**src/rtl/response_logger_if.sv**
```systemverilog
// Record stream from response_logger to its downstream consumer.
interface response_logger_if #(
  parameter int unsigned VALUE_W = 5,
  parameter int unsigned TIME_W  = 16,
  parameter int unsigned DEPTH   = 8
);
  logic                   rec_valid;
  logic                   rec_ready;
  logic [TIME_W-1:0]      rec_time;
  logic [VALUE_W-1:0]     rec_value;
  logic [$clog2(DEPTH):0] count;

  modport master (output rec_valid, rec_time, rec_value, count, input rec_ready);
  modport slave  (input rec_valid, rec_time, rec_value, count, output rec_ready);
endinterface

```
**src/rtl/response_logger.sv**
```systemverilog
// Logs each settled change of the observed result bus as a {timestamp, value}
// record into a first-word-fall-through FIFO drained over valid/ready.
module response_logger #(
  parameter int unsigned VALUE_W = 5,
  parameter int unsigned TIME_W  = 16,
  parameter int unsigned DEPTH   = 8,
  parameter int unsigned SETTLE  = 2
) (
  input  logic               clk,
  input  logic               rst_n,
  input  logic               enable,
  input  logic [VALUE_W-1:0] result,
  input  logic               clear_ovf,
  output logic               overflow,
  response_logger_if.master  rec
);
  localparam int unsigned AW = $clog2(DEPTH);
  localparam int unsigned CW = AW + 1;
  localparam int unsigned SW = $clog2(SETTLE + 1);
  localparam int unsigned RW = TIME_W + VALUE_W;

  typedef enum logic [1:0] {IDLE, SETTLING, STABLE} state_t;

  state_t              state_q, state_d;
  logic [TIME_W-1:0]   timer_q, timer_d;
  logic [VALUE_W-1:0]  cand_q, cand_d;
  logic [TIME_W-1:0]   cand_time_q, cand_time_d;
  logic [SW-1:0]       stab_q, stab_d;
  logic [VALUE_W-1:0]  last_q, last_d;
  logic                first_q, first_d;
  logic                push;

  logic [RW-1:0]       mem_q [DEPTH];
  logic [AW-1:0]       wptr_q, wptr_d, rptr_q, rptr_d;
  logic [CW-1:0]       count_q, count_d;
  logic                valid_q, valid_d;
  logic [TIME_W-1:0]   head_time_q, head_time_d;
  logic [VALUE_W-1:0]  head_val_q, head_val_d;
  logic                ovf_q, ovf_d;
  logic                pop, full, push_ok, drop;
  logic [RW-1:0]       push_data;

  // Capture FSM: a reload counts as the first stable sample, so SETTLE = 1
  // commits in the same cycle the value is first seen.
  always_comb begin
    state_d     = state_q;
    timer_d     = timer_q;
    cand_d      = cand_q;
    cand_time_d = cand_time_q;
    stab_d      = stab_q;
    last_d      = last_q;
    first_d     = first_q;
    push        = 1'b0;
    if (!enable) begin
      state_d = IDLE;
      stab_d  = '0;
    end else begin
      timer_d = timer_q + 1'b1;
      if (state_q == IDLE || result != cand_q) begin
        cand_d      = result;
        cand_time_d = timer_q;
        stab_d      = SW'(1);
        state_d     = SETTLING;
      end else if (state_q == SETTLING) begin
        stab_d = stab_q + 1'b1;
      end
      if (state_d == SETTLING && stab_d == SW'(SETTLE)) begin
        state_d = STABLE;
        if (first_q || cand_d != last_q) begin
          push    = 1'b1;
          last_d  = cand_d;
          first_d = 1'b0;
        end
      end
    end
  end

  assign push_data = {cand_time_d, cand_d};

  // The head is held in registers so the outputs keep the last entry once
  // the FIFO drains; a write landing on the new read slot bypasses memory.
  always_comb begin
    pop     = valid_q && rec.rec_ready;
    full    = (count_q == CW'(DEPTH));
    push_ok = push && (!full || pop);
    drop    = push && full && !pop;
    wptr_d  = push_ok ? wptr_q + 1'b1 : wptr_q;
    rptr_d  = pop ? rptr_q + 1'b1 : rptr_q;
    count_d = count_q;
    if (push_ok && !pop) begin
      count_d = count_q + 1'b1;
    end else if (pop && !push_ok) begin
      count_d = count_q - 1'b1;
    end
    head_time_d = head_time_q;
    head_val_d  = head_val_q;
    if (count_d != '0) begin
      if (push_ok && wptr_q == rptr_d) begin
        {head_time_d, head_val_d} = push_data;
      end else begin
        {head_time_d, head_val_d} = mem_q[rptr_d];
      end
    end
    valid_d = (count_d != '0);
    ovf_d   = drop ? 1'b1 : (clear_ovf ? 1'b0 : ovf_q);
  end

  always_ff @(posedge clk or negedge rst_n) begin
    if (!rst_n) begin
      state_q     <= IDLE;
      timer_q     <= '0;
      cand_q      <= '0;
      cand_time_q <= '0;
      stab_q      <= '0;
      last_q      <= '0;
      first_q     <= 1'b1;
      wptr_q      <= '0;
      rptr_q      <= '0;
      count_q     <= '0;
      valid_q     <= 1'b0;
      head_time_q <= '0;
      head_val_q  <= '0;
      ovf_q       <= 1'b0;
    end else begin
      state_q     <= state_d;
      timer_q     <= timer_d;
      cand_q      <= cand_d;
      cand_time_q <= cand_time_d;
      stab_q      <= stab_d;
      last_q      <= last_d;
      first_q     <= first_d;
      wptr_q      <= wptr_d;
      rptr_q      <= rptr_d;
      count_q     <= count_d;
      valid_q     <= valid_d;
      head_time_q <= head_time_d;
      head_val_q  <= head_val_d;
      ovf_q       <= ovf_d;
    end
  end

  always_ff @(posedge clk) begin
    if (push_ok) begin
      mem_q[wptr_q] <= push_data;
    end
  end

  assign rec.rec_valid = valid_q;
  assign rec.rec_time  = head_time_q;
  assign rec.rec_value = head_val_q;
  assign rec.count     = count_q;
  assign overflow      = ovf_q;
endmodule
```
**src/flat_wrapper.sv**
```systemverilog
// flat-port wrapper written by rule: the top's interface ports become plain ports
module response_logger_flat 
#(
  parameter int unsigned VALUE_W = 5,
  parameter int unsigned TIME_W  = 16,
  parameter int unsigned DEPTH   = 8,
  parameter int unsigned SETTLE  = 2
)
  (clk, rst_n, enable, result, clear_ovf, overflow, rec_rec_valid, rec_rec_time, rec_rec_value, rec_count, rec_rec_ready);
  response_logger_if #(.VALUE_W(VALUE_W), .TIME_W(TIME_W), .DEPTH(DEPTH)) rec_i ();
  input  logic clk;
  input  logic rst_n;
  input  logic enable;
  input  logic [VALUE_W-1:0] result;
  input  logic clear_ovf;
  output logic overflow;
  output wire logic [$bits(rec_i.rec_valid)-1:0] rec_rec_valid;
  output wire logic [$bits(rec_i.rec_time)-1:0] rec_rec_time;
  output wire logic [$bits(rec_i.rec_value)-1:0] rec_rec_value;
  output wire logic [$bits(rec_i.count)-1:0] rec_count;
  input wire logic [$bits(rec_i.rec_ready)-1:0] rec_rec_ready;
  assign rec_rec_valid = rec_i.rec_valid;
  assign rec_rec_time = rec_i.rec_time;
  assign rec_rec_value = rec_i.rec_value;
  assign rec_count = rec_i.count;
  assign rec_i.rec_ready = rec_rec_ready;
  response_logger #(.VALUE_W(VALUE_W), .TIME_W(TIME_W), .DEPTH(DEPTH), .SETTLE(SETTLE)) u_core (.clk(clk), .rst_n(rst_n), .enable(enable), .result(result), .clear_ovf(clear_ovf), .overflow(overflow), .rec(rec_i));
endmodule
```
**config.mk**
```make
export PLATFORM = ihp-sg13g2
export DESIGN_NAME = response_logger_flat
export DESIGN_NICKNAME = d
export VERILOG_FILES = /design/src/rtl/response_logger_if.sv /design/src/rtl/response_logger.sv /design/src/flat_wrapper.sv
export SDC_FILE = /design/constraint.sdc
export NUM_CORES = 1
export LEC_CHECK = 0
export BUFFER_PORTS_ARGS = -buffer_cell sg13g2_buf_4
export CORE_MARGIN = 18
export CORE_UTILIZATION = 40
export CTS_CLUSTER_SIZE = 7
export DETAILED_ROUTE_END_ITERATION = 8
export SYNTH_ARGS = -nofsm -noshare
export SYNTH_HDL_FRONTEND = slang
export SYNTH_SLANG_ARGS = --single-unit
```
**constraint.sdc**
```tcl
create_clock -name clk -period 1.75 [get_ports clk]
set_input_delay 0.175 -clock clk [delete_from_list [all_inputs] [get_ports clk]]
set_output_delay 0.175 -clock clk [all_outputs]
set_load 0.1 [all_outputs]
```
**ihp-sg13g2_excerpts/config.mk**
```make
# Excerpt of ihp-sg13g2/config.mk
# A value set with ?= is a default, which the design's own settings replace.
export DONT_USE_CELLS += \
sg13g2_lgcp_1 \
sg13g2_sighold \
sg13g2_slgcp_1 \
sg13g2_dfrbp_2
export IO_PLACER_V ?= Metal2
export IO_PLACER_H ?= Metal3
export CORE_MARGIN ?= 17.5
export PLACE_DENSITY ?= 0.65
export MIN_ROUTING_LAYER    ?= Metal2
export MAX_ROUTING_LAYER    ?= Metal5
```
**ihp-sg13g2_excerpts/tech.lef**
```lef
# Excerpt of ihp-sg13g2/lef/sg13g2_tech.lef
LAYER Metal2
  TYPE ROUTING ;
  DIRECTION VERTICAL ;
  PITCH 0.48 ;
  WIDTH 0.20 ;
END Metal2
LAYER Metal3
  TYPE ROUTING ;
  DIRECTION HORIZONTAL ;
  PITCH 0.42 ;
  WIDTH 0.20 ;
END Metal3
LAYER Metal4
  TYPE ROUTING ;
  DIRECTION VERTICAL ;
  PITCH 0.48 ;
  WIDTH 0.20 ;
END Metal4
LAYER Metal5
  TYPE ROUTING ;
  DIRECTION HORIZONTAL ;
  PITCH 0.42 ;
  WIDTH 0.20 ;
END Metal5
# Excerpt of ihp-sg13g2/lef/sg13g2_stdcell.lef
SITE CoreSite
  CLASS CORE ;
  SIZE 0.48 BY 3.78 ;
END CoreSite
```
**ihp-sg13g2_excerpts/setRC.tcl**
```tcl
# Excerpt of ihp-sg13g2/setRC.tcl
# Resistance in kohm and capacitance in pF, per um of wire. Final timing uses extracted values instead.
set_layer_rc -layer Metal2 -resistance 2.53519E-03 -capacitance 1.69121E-04
set_layer_rc -layer Metal3 -resistance 1.54329E-03 -capacitance 1.82832E-04
set_layer_rc -layer Metal4 -resistance 6.31424E-04 -capacitance 1.66454E-04
set_layer_rc -layer Metal5 -resistance 6.84051E-04 -capacitance 8.57431E-05
set_wire_rc -signal -resistance 2.07259E-03 -capacitance 1.73072E-04
set_wire_rc -clock -resistance 2.48603E-03 -capacitance 1.44812E-04
```
**ihp-sg13g2_excerpts/cells.lib**
```liberty
/* Excerpt of the cell library that the flow read, with its values unchanged. It holds, for a
   selection of cell families, the type with the most instances after synthesis of run 1. Some cells
   of the worst setup path after layout of run 1 are included. Some of that path's arcs have their
   delay table, with only the index points near the path's slews and loads. Of an arc's conditions,
   only those that set its delay on the path are kept. The other tables are samples, cut to their
   first index points. Other cells, attributes and tables are omitted. */
/* ihp-sg13g2/lib/sg13g2_stdcell_typ_1p20V_25C.lib */
library (sg13g2_stdcell_typ_1p20V_25C) {
  delay_model : table_lookup;
  capacitive_load_unit (1,pf);
  leakage_power_unit : "1pW";
  time_unit : "1ns";
  voltage_unit : "1V";
  input_threshold_pct_fall : 50;
  input_threshold_pct_rise : 50;
  nom_temperature : 25;
  nom_voltage : 1.2;
  output_threshold_pct_fall : 50;
  output_threshold_pct_rise : 50;
  slew_lower_threshold_pct_fall : 20;
  slew_lower_threshold_pct_rise : 20;
  slew_upper_threshold_pct_fall : 80;
  slew_upper_threshold_pct_rise : 80;
  operating_conditions (sg13g2_stdcell_typ_1p20V_25C) {
    process : 1;
    temperature : 25;
    voltage : 1.2;
  }
  lu_table_template (TIMING_DELAY_7x7ds1) {
    variable_1 : input_net_transition;
    variable_2 : total_output_net_capacitance;
  }
  power_lut_template (passive_POWER_7x1ds1) {
    variable_1 : input_transition_time;
  }
  cell (sg13g2_buf_2) {
    area : 9.072;
    pin (X) {
      direction : "output";
      function : "A";
      max_capacitance : 0.6;
      timing () {
        related_pin : "A";
        timing_sense : positive_unate;
        timing_type : combinational;
        cell_fall (TIMING_DELAY_7x7ds1) {
          index_1 ("0.0186, 0.0966, 0.174");
          index_2 ("0.001, 0.0468");
          values ( \
            "0.0610477, 0.122568", \
            "0.0973287, 0.160149", \
            "0.121182, 0.185907" \
          );
        }
      }
    }
    pin (A) {
      direction : "input";
      capacitance : 0.00261926;
    }
  }
  cell (sg13g2_dfrbpq_1) {
    area : 48.9888;
    cell_leakage_power : 510.516;
    pin (Q) {
      direction : "output";
      function : "IQ";
      max_capacitance : 0.3;
    }
    pin (CLK) {
      direction : "input";
      capacitance : 0.00276968;
      internal_power () {
        rise_power (passive_POWER_7x1ds1) {
          index_1 ("0.0186, 0.0966");
          values ( \
            "0.0110468, 0.0106605" \
          );
        }
      }
    }
    pin (D) {
      direction : "input";
      capacitance : 0.00141962;
    }
    pin (RESET_B) {
      direction : "input";
      capacitance : 0.00508666;
    }
    ff (IQ,IQN) {
      clear : "RESET_B'";
      clocked_on : "CLK";
      next_state : "D";
    }
  }
  cell (sg13g2_inv_1) {
    area : 5.4432;
    cell_leakage_power : 63.0032;
    pin (Y) {
      direction : "output";
      function : "!(A)";
      max_capacitance : 0.3;
    }
    pin (A) {
      direction : "input";
      capacitance : 0.00286745;
    }
  }
  cell (sg13g2_mux2_1) {
    area : 18.144;
    cell_leakage_power : 246.339;
    pin (X) {
      direction : "output";
      function : "(!S*A0)+(S*A1)";
      max_capacitance : 0.3;
    }
    pin (A0) {
      direction : "input";
      capacitance : 0.00278055;
    }
    pin (A1) {
      direction : "input";
      capacitance : 0.00288461;
    }
    pin (S) {
      direction : "input";
      capacitance : 0.00505031;
    }
  }
  cell (sg13g2_mux2_2) {
    area : 19.9584;
    pin (X) {
      direction : "output";
      function : "(!S*A0)+(S*A1)";
      max_capacitance : 0.6;
      timing () {
        related_pin : "S";
        timing_sense : negative_unate;
        timing_type : combinational;
        when : "(A0 * !A1)";
        cell_fall (TIMING_DELAY_7x7ds1) {
          index_1 ("0.0186, 0.0966");
          index_2 ("0.001, 0.0468, 0.078");
          values ( \
            "0.15996, 0.238554, 0.27659", \
            "0.193317, 0.272163, 0.310003" \
          );
        }
      }
    }
    pin (A0) {
      direction : "input";
      capacitance : 0.00277208;
    }
    pin (A1) {
      direction : "input";
      capacitance : 0.00287527;
    }
    pin (S) {
      direction : "input";
      capacitance : 0.00504218;
    }
  }
  cell (sg13g2_nand4_1) {
    area : 10.8864;
    pin (Y) {
      direction : "output";
      function : "!(A*B*C*D)";
      max_capacitance : 0.3;
      timing () {
        related_pin : "D";
        timing_sense : negative_unate;
        timing_type : combinational;
        cell_fall (TIMING_DELAY_7x7ds1) {
          index_1 ("0.0186, 0.0966");
          index_2 ("0.001, 0.0234");
          values ( \
            "0.0829563, 0.26089", \
            "0.108794, 0.289985" \
          );
        }
      }
    }
    pin (A) {
      direction : "input";
      capacitance : 0.00287103;
    }
    pin (B) {
      direction : "input";
      capacitance : 0.00301034;
    }
    pin (C) {
      direction : "input";
      capacitance : 0.00302907;
    }
    pin (D) {
      direction : "input";
      capacitance : 0.00299934;
    }
  }
  cell (sg13g2_nor2_2) {
    area : 10.8864;
    pin (Y) {
      direction : "output";
      function : "!(A+B)";
      max_capacitance : 0.3;
      timing () {
        related_pin : "A";
        timing_sense : negative_unate;
        timing_type : combinational;
        cell_rise (TIMING_DELAY_7x7ds1) {
          index_1 ("0.0186, 0.0966, 0.174");
          index_2 ("0.001, 0.0234, 0.039");
          values ( \
            "0.0393946, 0.106203, 0.15156", \
            "0.0627281, 0.136898, 0.183051", \
            "0.0745904, 0.16073, 0.209575" \
          );
        }
      }
    }
    pin (A) {
      direction : "input";
      capacitance : 0.00580332;
    }
    pin (B) {
      direction : "input";
      capacitance : 0.00560432;
    }
  }
  cell (sg13g2_o21ai_1) {
    area : 9.072;
    cell_leakage_power : 126.64;
    pin (Y) {
      direction : "output";
      function : "!((A1+A2)*B1)";
      max_capacitance : 0.3;
    }
    pin (A1) {
      direction : "input";
      capacitance : 0.00337155;
    }
    pin (A2) {
      direction : "input";
      capacitance : 0.0033406;
    }
    pin (B1) {
      direction : "input";
      capacitance : 0.00320963;
    }
  }
  cell (sg13g2_xnor2_1) {
    area : 14.5152;
    pin (Y) {
      direction : "output";
      function : "!(A^B)";
      max_capacitance : 0.3;
      timing () {
        related_pin : "A";
        timing_sense : positive_unate;
        timing_type : combinational;
        when : "B";
        cell_rise (TIMING_DELAY_7x7ds1) {
          index_1 ("0.0186, 0.0966");
          index_2 ("0.001, 0.0234, 0.039");
          values ( \
            "0.0729248, 0.140903, 0.184162", \
            "0.10391, 0.172873, 0.216345" \
          );
        }
      }
    }
    pin (A) {
      direction : "input";
      capacitance : 0.00562179;
    }
    pin (B) {
      direction : "input";
      capacitance : 0.00508831;
    }
  }
}
```
---- After elaboration in Yosys (flattened, before gate mapping) ----
Memories as Yosys holds them, arrays and structs flattened. A register that Yosys moved wholly into a read port is not among the register bits.
Index checks and enable logic that the tools add are counted.
operators by class
  reductions and logical operators ........ 18
  add/subtract/negate cells ............... 6
  muxes and demuxes ....................... 23
  equal/unequal tests ..................... 6
operators with widths
  cell                                                                number
  16-bit 2-to-1 mux                                                   2
  16-bit by 1-bit adder with 16-bit output, second input constant     1
  2-bit 2-to-1 mux                                                    8
  5-bit 2-to-1 mux                                                    3
  5-bit inequality test                                               2
  4-bit 2-to-1 mux                                                    2
  1-bit logical AND                                                   7
  1-bit 2-to-1 mux                                                    7
  3-bit by 1-bit adder with 3-bit output, second input constant       2
  4-bit by 1-bit adder with 4-bit output, second input constant       1
  2-bit by 1-bit == test with 1-bit output, second input constant     2
  4-bit == test, second input constant                                1
  1-bit zero test                                                     4
  4-bit nonzero test                                                  1
  4-bit by 1-bit subtractor with 4-bit output, second input constant  1
  1-bit logical OR                                                    3
  3-bit 2-to-1 mux                                                    1
  3-bit AND reduction                                                 1
  2-bit by 1-bit adder with 2-bit output, second input constant       1
  2-bit == test, second input constant                                1
  2-bit zero test                                                     1
  2-bit nonzero test                                                  1
storage, ports and cells
  word-level logic and storage cells ...... 66
  memories kept ........................... 1
  input bits .............................. 10
  flip-flop bits (word level) ............. 59
  memory bits (writable) .................. 168
memories
  name          words  bits a word  read ports  clocked after Yosys merged registers in  wr ports  RTL line               text
  u_core.mem_q  8      21           1           1                                        1         response_logger.sv:33  logic [RW-1:0] mem_q [DEPTH];

---- Logic depth before layout (Yosys ltp) ----
Gate-level depths: netlist of run 1.
  depth in word-level cells ............... 15
  gate-level depth with buffers ........... 10
  depth with buffers taken out ............ 6

---- Worst setup path after synthesis of run 1 ----
Ideal clock, no wire load.
  path type ............................... reg-to-reg
  from .................................... reg u_core.valid_q, in the netlist u_core.rec.rec_valid
  to ...................................... reg u_core.head_time_q[0], in the netlist u_core.rec.rec_time[0], read port of u_core.mem_q
  library setup time ...................... 0.126 ns
  slack ................................... -0.156 ns
  required time ........................... 1.624 ns
  cell stages (with the launch flop) ...... 9
  clock period less this slack ............ 1.906 ns
  arrival time ............................ 1.780 ns
  path through ............................ dfrbpq_1 > nand2_1 > and3_1 > a21o_1 > buf_2 > nor4_2 > buf_8 > mux2_1 > mux2_1
between the ends
  cells in the longest elaborated chain, start to end .. 8
RTL lines
  element                 RTL line                text
  start, declared         response_logger.sv:36   logic valid_q, valid_d;
  start signal, assigned  response_logger.sv:135  valid_q <= valid_d;
  1-bit logical AND *     response_logger.sv:83   pop = valid_q && rec.rec_ready;
  1-bit logical OR        response_logger.sv:85   push_ok = push && (!full || pop);
  1-bit logical AND       response_logger.sv:85
  1-bit zero test         response_logger.sv:92   end else if (pop && !push_ok) begin
  1-bit logical AND       response_logger.sv:92
  4-bit 2-to-1 mux        response_logger.sv:92
  4-bit 2-to-1 mux        response_logger.sv:90   if (push_ok && !pop) begin
  4-bit nonzero test      response_logger.sv:97   if (count_d != '0) begin
  end, declared           response_logger.sv:37   logic [TIME_W-1:0] head_time_q, head_time_d;
Mark *: on every way between the ends. The rest lies on a longest branch, timed or not.
A chain may end at the register's enable or synchronous reset.

---- Final worst setup path of run 1 ----
  from .................................... reg u_core.cand_q[2]
  to ...................................... reg u_core.head_time_q[3], in the netlist u_core.rec.rec_time[3], read port of u_core.mem_q
between the ends
  cells in the longest elaborated chain, start to end .. 15
RTL lines
  element                 RTL line                text
  start, declared         response_logger.sv:26   logic [VALUE_W-1:0] cand_q, cand_d;
  start signal, assigned  response_logger.sv:127  cand_q <= cand_d;
  5-bit inequality test   response_logger.sv:59   if (state_q == IDLE || result != cand_q) begin
  1-bit logical OR        response_logger.sv:59
  5-bit 2-to-1 mux        response_logger.sv:59
  5-bit 2-to-1 mux        response_logger.sv:54   if (!enable) begin
  5-bit inequality test   response_logger.sv:69   if (first_q || cand_d != last_q) begin
  1-bit logical OR        response_logger.sv:69
  1-bit 2-to-1 mux        response_logger.sv:69
  1-bit 2-to-1 mux *      response_logger.sv:67   if (state_d == SETTLING && stab_d == SW'(SETTLE)) begin
  1-bit 2-to-1 mux *      response_logger.sv:54
  1-bit logical AND *     response_logger.sv:85
  1-bit zero test         response_logger.sv:92
  1-bit logical AND       response_logger.sv:92
  4-bit 2-to-1 mux        response_logger.sv:92
  4-bit 2-to-1 mux *      response_logger.sv:90
  4-bit nonzero test *    response_logger.sv:97
Mark *: on every way between the ends. The rest lies on a longest branch, timed or not. The select of a mux whose other input is x is not followed.

---- Cells and area after synthesis of run 1, for the excerpt's cell types ----
cells by type
  cell type         number  area (um^2)
  dfrbpq_1          248     12,149.2
  mux2_1            236     4,282.0
  inv_1             72      391.9
  o21ai_1           67      607.8
  xnor2_1           30      435.5
  buf_2             24      217.7
  nand4_1           5       54.4
  mux2_2            3       59.9
  nor2_2            3       32.7
  other types (26)  230     3,241.4
  all cells         918     21,472.5

---- Worst setup path after layout of run 1, arc by arc ----
With extracted wires. A load is pins plus wire; the timer also models wire resistance, so a delay can differ from the table's value at that load.
launch
  path type ............................... reg-to-reg
  launch clock arrival .................... 0.3007 ns
arcs
  cell type  arc       edge in and out  wire delay to the input (ns)  input slew (ns)  fanout  load capacitance (pF)  cell delay (ns)
  dfrbpq_1   CLK to Q  rise to rise     0.0000                        0.0238           2       0.0105                 0.1865
  xnor2_1    A to Y    rise to rise     0.0001                        0.0520           1       0.0037                 0.0945
  nand4_1    D to Y    rise to fall     0.0000                        0.0625           1       0.0090                 0.1620
  buf_2      A to X    fall to fall     0.0002                        0.1346           4       0.0190                 0.1340
  or4_1      D to X    fall to fall     0.0001                        0.0439           4       0.0235                 0.2361
  buf_1      A to X    fall to fall     0.0001                        0.1044           2       0.0101                 0.1105
  nor2_2     A to Y    fall to rise     0.0001                        0.0418           2       0.0100                 0.0740
  mux2_2     S to X    rise to fall     0.0001                        0.0611           2       0.0269                 0.2223
  buf_4      A to X    fall to fall     0.0004                        0.0732           3       0.0234                 0.1041
  buf_8      A to X    fall to fall     0.0006                        0.0332           8       0.0572                 0.0892
  mux2_1     S to X    fall to rise     0.0012                        0.0360           1       0.0054                 0.1365
end of the path
  arrival time ............................ 1.8535 ns
  required time ........................... 1.9292 ns
  slack ................................... 0.0756 ns

==> flow_metrics.env, run 1 <==
export IMPL_wl_per_cell_um=27.5
export IMPL_stdcell_count=1236
export IMPL_p_sw_mw=4.54
export IMPL_cts_tree="done"
export IMPL_path_max_fanout=8
export IMPL_ys_seq_area_share_pct=56.6
export IMPL_path_clk_slew_ns=0.03
export IMPL_taps=0
export IMPL_synth_top_area_share_pct=56.6
export IMPL_routabilityCongestion=0.451
export IMPL_areaGrowthSynthToFinish_pct=21.2
export IMPL_cts_buffers=45
export IMPL_rows=61
export IMPL_hold_class="primary input to register"
export IMPL_fin_crit_ns=1.67
export IMPL_grt_first_pass_wirelength_mm=53.8
export IMPL_diodes=0
export IMPL_p_sw_share_pct=24.1
export IMPL_synth_avg_cell_area_um2=23.4
export IMPL_max_slew_margin_rel_pct=89.1
export IMPL_yosysTopAreaCell="dfrbpq_1"
export IMPL_cap_violations=0
export IMPL_fin_skew_ns=0.00732
export IMPL_drv_slew=0
export IMPL_ant_nets=0
export IMPL_cts_root_buffer="buf_8"
export IMPL_rsz0062_at_grt="true"
export IMPL_dieArea_mm2=0.0717
export IMPL_tightest_slew_ns=0.274
export IMPL_htreeDepth=3
export IMPL_worst_ir_drop_vdd_v=0.00761
export IMPL_ys_types=35
export IMPL_clkSinkCount=248
export IMPL_grt_pass1_vias=7815
export IMPL_ios=37
export IMPL_die_y_um=268
export IMPL_power_frac_seq_pct=46.2
export IMPL_crit_type="register to register"
export IMPL_critPathRequiredTime_ns=1.93
export IMPL_fmax_mhz=597
export IMPL_first_pass_iters=4
export IMPL_power_leakage_nw=1910
export IMPL_synth_area_leaders="dfrbpq_1 (57%), mux2_1 (20%), mux4_1 (3.7%), o21ai_1 (2.8%), xnor2_1 (2.0%)"
export IMPL_clk_latency_ns=0.31
export IMPL_grt_usage_pct=6.28
export IMPL_critPathCaptureType="register"
export IMPL_synth_warnings=1
export IMPL_crit_arrival_ns=1.85
export IMPL_syn_cell_area_mm2=0.0215
export IMPL_antenna_found_initial=0
export IMPL_final_cell_mix="dfrbpq_1 (245), mux2_1 (235), tiehi (168)"
export IMPL_synthCells=918
export IMPL_start_util_pct=40.3
export IMPL_dp_slack_ns=-0.0500
export IMPL_design_area_mm2=0.0260
export IMPL_placed_area_mm2=0.0238
export IMPL_via_per_inst=5.82
export IMPL_ys_ff_latch=248
export IMPL_final_net_count=1236
export IMPL_hold_buffers=0
export IMPL_routed_via_count=7197
export IMPL_grt_max_degree=9
export IMPL_fin_crit_sh_pct=95.7
export IMPL_drv_fanout=0
export IMPL_port_buffer_count=36
export IMPL_outcome="completed"
export IMPL_pwr_share_comb_pct=24.6
export IMPL_r2r_slack_ns=0.08
export IMPL_hpwl_mm=25.1
export IMPL_p_clk_share_pct=29.2
export IMPL_finalSetupTns_ns=0
export IMPL_final_hold_viol_count=0
export IMPL_place_inst=1171
export IMPL_mostFrequentLayoutCell="dfrbpq_1"
export IMPL_chipWidth_um=268
export IMPL_setup_ws_ns=0.0756
export IMPL_core_area_mm2=0.0533
export IMPL_grt_overflow=0
export IMPL_drt_iter0_drc=300
export IMPL_start_kind="register"
export IMPL_clk_path_buf_depth=3
export IMPL_drc=0
export IMPL_drive_gt1_share_pct=14.2
export IMPL_setup_violations=0
export IMPL_p_per_area_mw_per_mm2=722
export IMPL_internal_power_mw=14.3
export IMPL_wirelength_mm=34.0
-- power by group through the flow --
stage / Combinational [mW] / Sequential, mW / Clock, mW
5_1_grt: 4.96 / 8.74 / 5.77
3_3_place_gp: 4.59 / 8.75 / 0
6_report: 4.62 / 8.68 / 5.50
4_1_cts: 4.65 / 8.69 / 5.55
3_5_place_dp: 4.63 / 8.75 / 0
2_1_floorplan: 2.59 / 9.53 / 0
-- cells by family (layout without fill, tap and decap cells) --
family	count (synthesis)	count (layout)	share of synthesized area [%]
DFF	248	248	56.6
xor gates and xnor gates	40	40	2.70
muxes	260	260	23.9
and+or+nand+nor	117	117	5.66
buffers and inverters	152	303	6.58
other	1	168	0.0338
AOI/OAI and AO/OA	100	100	4.49
-- stage by stage --
step                total power [mW]  util [%]  hold slack [ns]
finish                          18.8      48.8           0.0492
floorplan                       12.1         -            0.260
CTS                             18.9      48.6           0.0261
global route                    19.5      48.8           0.0269
detailed placement              13.4      44.7            0.275
global placement                13.3      44.7            0.272
-- worst max-delay path, cell delays in order (launching register included) --
cell and delay, ns:
dfrbpq_1 0.19, xnor2_1 0.09, nand4_1 0.16, buf_2 0.13, or4_1 0.24, buf_1 0.11
nor2_2 0.07, mux2_2 0.22, buf_4 0.10, buf_8 0.09, mux2_1 0.14
-- Yosys cell counts --
library cell  instances
nand2b_1             22
mux4_1               21
nor3_2                3
buf_4                 6
nor4_2                5
dfrbpq_1            248
a221oi_1              1
o21ai_1              67
a21o_1                2
nor2_2                3
nand4_1               5
or3_1                 1
or2_1                 1
nor2b_1               5
mux2_2                3
nor4_1                4
nand2_1              16
a22oi_1              25
or4_1                 2
inv_1                72
and2_1               10
nor3_1                3
tiehi                 1
buf_1                30
buf_8                17
inv_2                 1
buf_16                2
nor2_1               10
nand3_1               5
mux2_1              236
xnor2_1              30
buf_2                24
and3_1               22
a21oi_1               5
xor2_1               10
-- path summary, 6_finish.rpt --
| kind | from | end | cells past startpoint |
|---|---|---|---|
| worst max-delay path | u_core.cand_q[2] | u_core.rec.rec_time[3] | 10 |
| min in group asynchronous | rst_n | u_core.last_q[4] | 1 |
| worst min-delay path | enable | u_core.state_q[0] | 3 |
| worst max register to register | u_core.cand_q[2] | u_core.rec.rec_time[3] | 10 |
| max in group asynchronous | rst_n | u_core.timer_q[10] | 3 |
| worst min register to register | u_core.timer_q[15] | u_core.timer_q[15] | 1 |
-- flip-flops by register name, summed over array words and instances, names as in the netlist --
name                  cells
u_core.rptr_q             3
u_core.cand_time_q       16
u_core.rec.count          4
u_core.wptr_q             3
u_core.cand_q             5
u_core.timer_q           16
u_core.first_q            1
u_core.rec.rec_value      5
u_core.last_q             5
u_core.stab_q             2
u_core.overflow           1
u_core.rec.rec_valid      1
u_core.mem_q            168
u_core.rec.rec_time      16
u_core.state_q            2
-- layer usage --
metal	track usage (%)	share of wire [%]	wire length, µm
Metal4	0	0.84	286
Metal5	0	0	0
Metal2	14.8	52	17600
Metal3	10.7	47	16100
-- timing repair --
action                     4_1_cts  5_1_grt
pin swaps                        0        6
resized for setup                1        6
setup endpoints to repair        4      163
setup buffers                    0        8
-- final cells by class --
type	instances	area, µm²
fill	2863	27300
sequential	248	12200
multi-input combinational	517	7920
timing repair buffer	173	2240
clock buffer	56	2080
tie	168	1220
inverter	73	399
clock inverter	1	10.9
Power figures use the tool's default switching activity.
==> run 2, diff against run 1 <==
Settings changed: CORE_ASPECT_RATIO from default to 0.5.
==> flow_metrics.env, run 2 (same netlist as run 1, synthesis figures left out) <==
export IMPL_p_per_area_mw_per_mm2=737
export IMPL_fin_skew_ns=0.00528
export IMPL_max_slew_margin_rel_pct=89.2
export IMPL_htreeDepth=3
export IMPL_start_util_pct=40.4
export IMPL_grt_max_degree=9
export IMPL_core_area_mm2=0.0532
export IMPL_clkSinkCount=248
export IMPL_final_cell_mix="dfrbpq_1 (244), mux2_1 (235), tiehi (168)"
export IMPL_path_clk_slew_ns=0.02
export IMPL_die_y_um=200
export IMPL_antenna_found_initial=0
export IMPL_fin_crit_sh_pct=96.6
export IMPL_drive_gt1_share_pct=14.1
export IMPL_cp_cell_sequence="xnor2_1 > nand4_1 > buf_4 > or4_1 > buf_1 > nor4_2 > buf_8 > buf_4 > mux2_1 > mux2_1"
export IMPL_routabilityCongestion=0.438
export IMPL_clk_latency_ns=0.26
export IMPL_fin_crit_ns=1.69
export IMPL_ios=37
export IMPL_mostFrequentLayoutCell="dfrbpq_1"
export IMPL_critPathRequiredTime_ns=1.89
export IMPL_wl_per_cell_um=28.5
export IMPL_grt_first_pass_wirelength_mm=56.1
export IMPL_start_kind="register"
export IMPL_placed_area_mm2=0.0237
export IMPL_rows=43
export IMPL_cts_root_buffer="buf_16"
export IMPL_taps=0
export IMPL_outcome="completed"
export IMPL_dieArea_mm2=0.0727
export IMPL_cap_violations=0
export IMPL_routed_via_count=7299
export IMPL_via_per_inst=5.87
export IMPL_clk_path_buf_depth=3
export IMPL_crit_type="register to register"
export IMPL_design_area_mm2=0.0261
export IMPL_rsz0062_at_grt="false"
export IMPL_p_total_mw=19.2
export IMPL_drt_iter0_drc=261
export IMPL_grt_pass1_vias=7942
export IMPL_slowest_delay_ns=0.23
export IMPL_setup_violations=0
export IMPL_crit_slowest_cell="or4_1"
export IMPL_diodes=0
export IMPL_hpwl_mm=26.3
export IMPL_drv_slew=0
export IMPL_hold_buffers=0
export IMPL_path_max_fanout=6
export IMPL_grt_overflow=0
export IMPL_crit_arrival_ns=1.83
export IMPL_chipWidth_um=364
export IMPL_drv_fanout=0
export IMPL_fmax_mhz=592
export IMPL_final_util_pct=49.0
export IMPL_cts_tree="done"
export IMPL_hold_class="primary input to register"
export IMPL_worst_ir_drop_vdd_v=0.00842
export IMPL_largest_register_ffs=168
export IMPL_final_hold_viol_count=0
export IMPL_grt_usage_pct=6.51
export IMPL_cts_buffers=45
export IMPL_areaGrowthSynthToFinish_pct=21.4
export IMPL_ant_nets=0
export IMPL_first_pass_iters=4
export IMPL_hold_worst_slack_ns=0.111
export IMPL_drc=0
export IMPL_critPathCaptureType="register"
export IMPL_power_leakage_nw=1890
export IMPL_final_net_count=1244
export IMPL_largest_register="u_core.mem_q"
export IMPL_wirelength_mm=35.4
export IMPL_tightest_slew_ns=0.270
export IMPL_port_buffer_count=36
export IMPL_finalSetupTns_ns=0
[run 2: cell count changes in the layout (fill, tap and decap cells not counted)]
| cell | delta |
|---|---|
| dfrbpq_1 | -1 |
| buf_1 | +9 |
| buf_16 | +6 |
| buf_8 | -19 |
| dfrbpq_2 | +1 |
| buf_4 | +7 |
| buf_2 | +5 |
[run 2: final timing paths]
check                      slack [ns]             start                       to  cells after the start
max                              0.06  u_core.cand_q[2]  u_core.rec.rec_time[12]                     10
min                              0.11            enable         u_core.stab_q[0]                      3
max reg2reg                      0.06  u_core.cand_q[2]  u_core.rec.rec_time[12]                     10
min reg2reg                      0.29    u_core.first_q           u_core.first_q                      1
max in group asynchronous        1.10             rst_n         u_core.stab_q[1]                      3
min in group asynchronous        0.13             rst_n  u_core.rec.rec_value[0]                      1
[run 2: through the flow]
stage	std cells	setup slack [ns]
finish	1244	0.0603
CTS	1237	0.0270
floorplan	1085	0.0140
global placement	1180	-0.0644
detailed placement	1180	-0.0741
global route	1244	0.00459
[run 2: area by class of cell]
type	instances	area [µm²]
tie	168	1220
clock inverter	1	10.9
sequential	248	12200
multi-input combinational	517	7920
inverter	73	399
clock buffer	56	2270
timing repair buffer	181	2080
fill	2844	27100
[run 2: worst max-delay path, delay by kind of cell (launching register included)]
| kind | cells | cell delay, ns |
|---|---|---|
| buffers and inverters | 4 | 0.46 |
| and+or+nand+nor | 3 | 0.54 |
| DFF | 1 | 0.19 |
| xor gates and xnor gates | 1 | 0.09 |
| muxes | 2 | 0.28 |
[run 2: timing repair]
| item | in CTS | in global routing |
|---|---|---|
| hold endpoints to repair | 0 | 0 |
| gates resized for setup | 2 | 7 |
| setup endpoints to repair | 65 | 89 |
| pin swaps | 1 | 4 |
| setup buffers | 0 | 7 |
[run 2: routing by layer]
layer   routed length, µm  part of all wire (%)  vias up  track usage [%]
Metal5                  0                     0        -                0
Metal4                327                  0.92        0           0.0179
Metal3              16300                    46       68             10.9
Metal2              18800                    53     3349             15.6
Metal1                  -                     -     3882                -
[run 2: power breakdown]
| group | internal, mW | total (mW) | switching, mW |
|---|---|---|---|
| logic | 2.05 | 4.53 | 2.48 |
| registers | 8.44 | 8.72 | 0.274 |
| clock network | 4.12 | 5.96 | 1.84 |
| total | 14.6 | 19.2 | 4.60 |
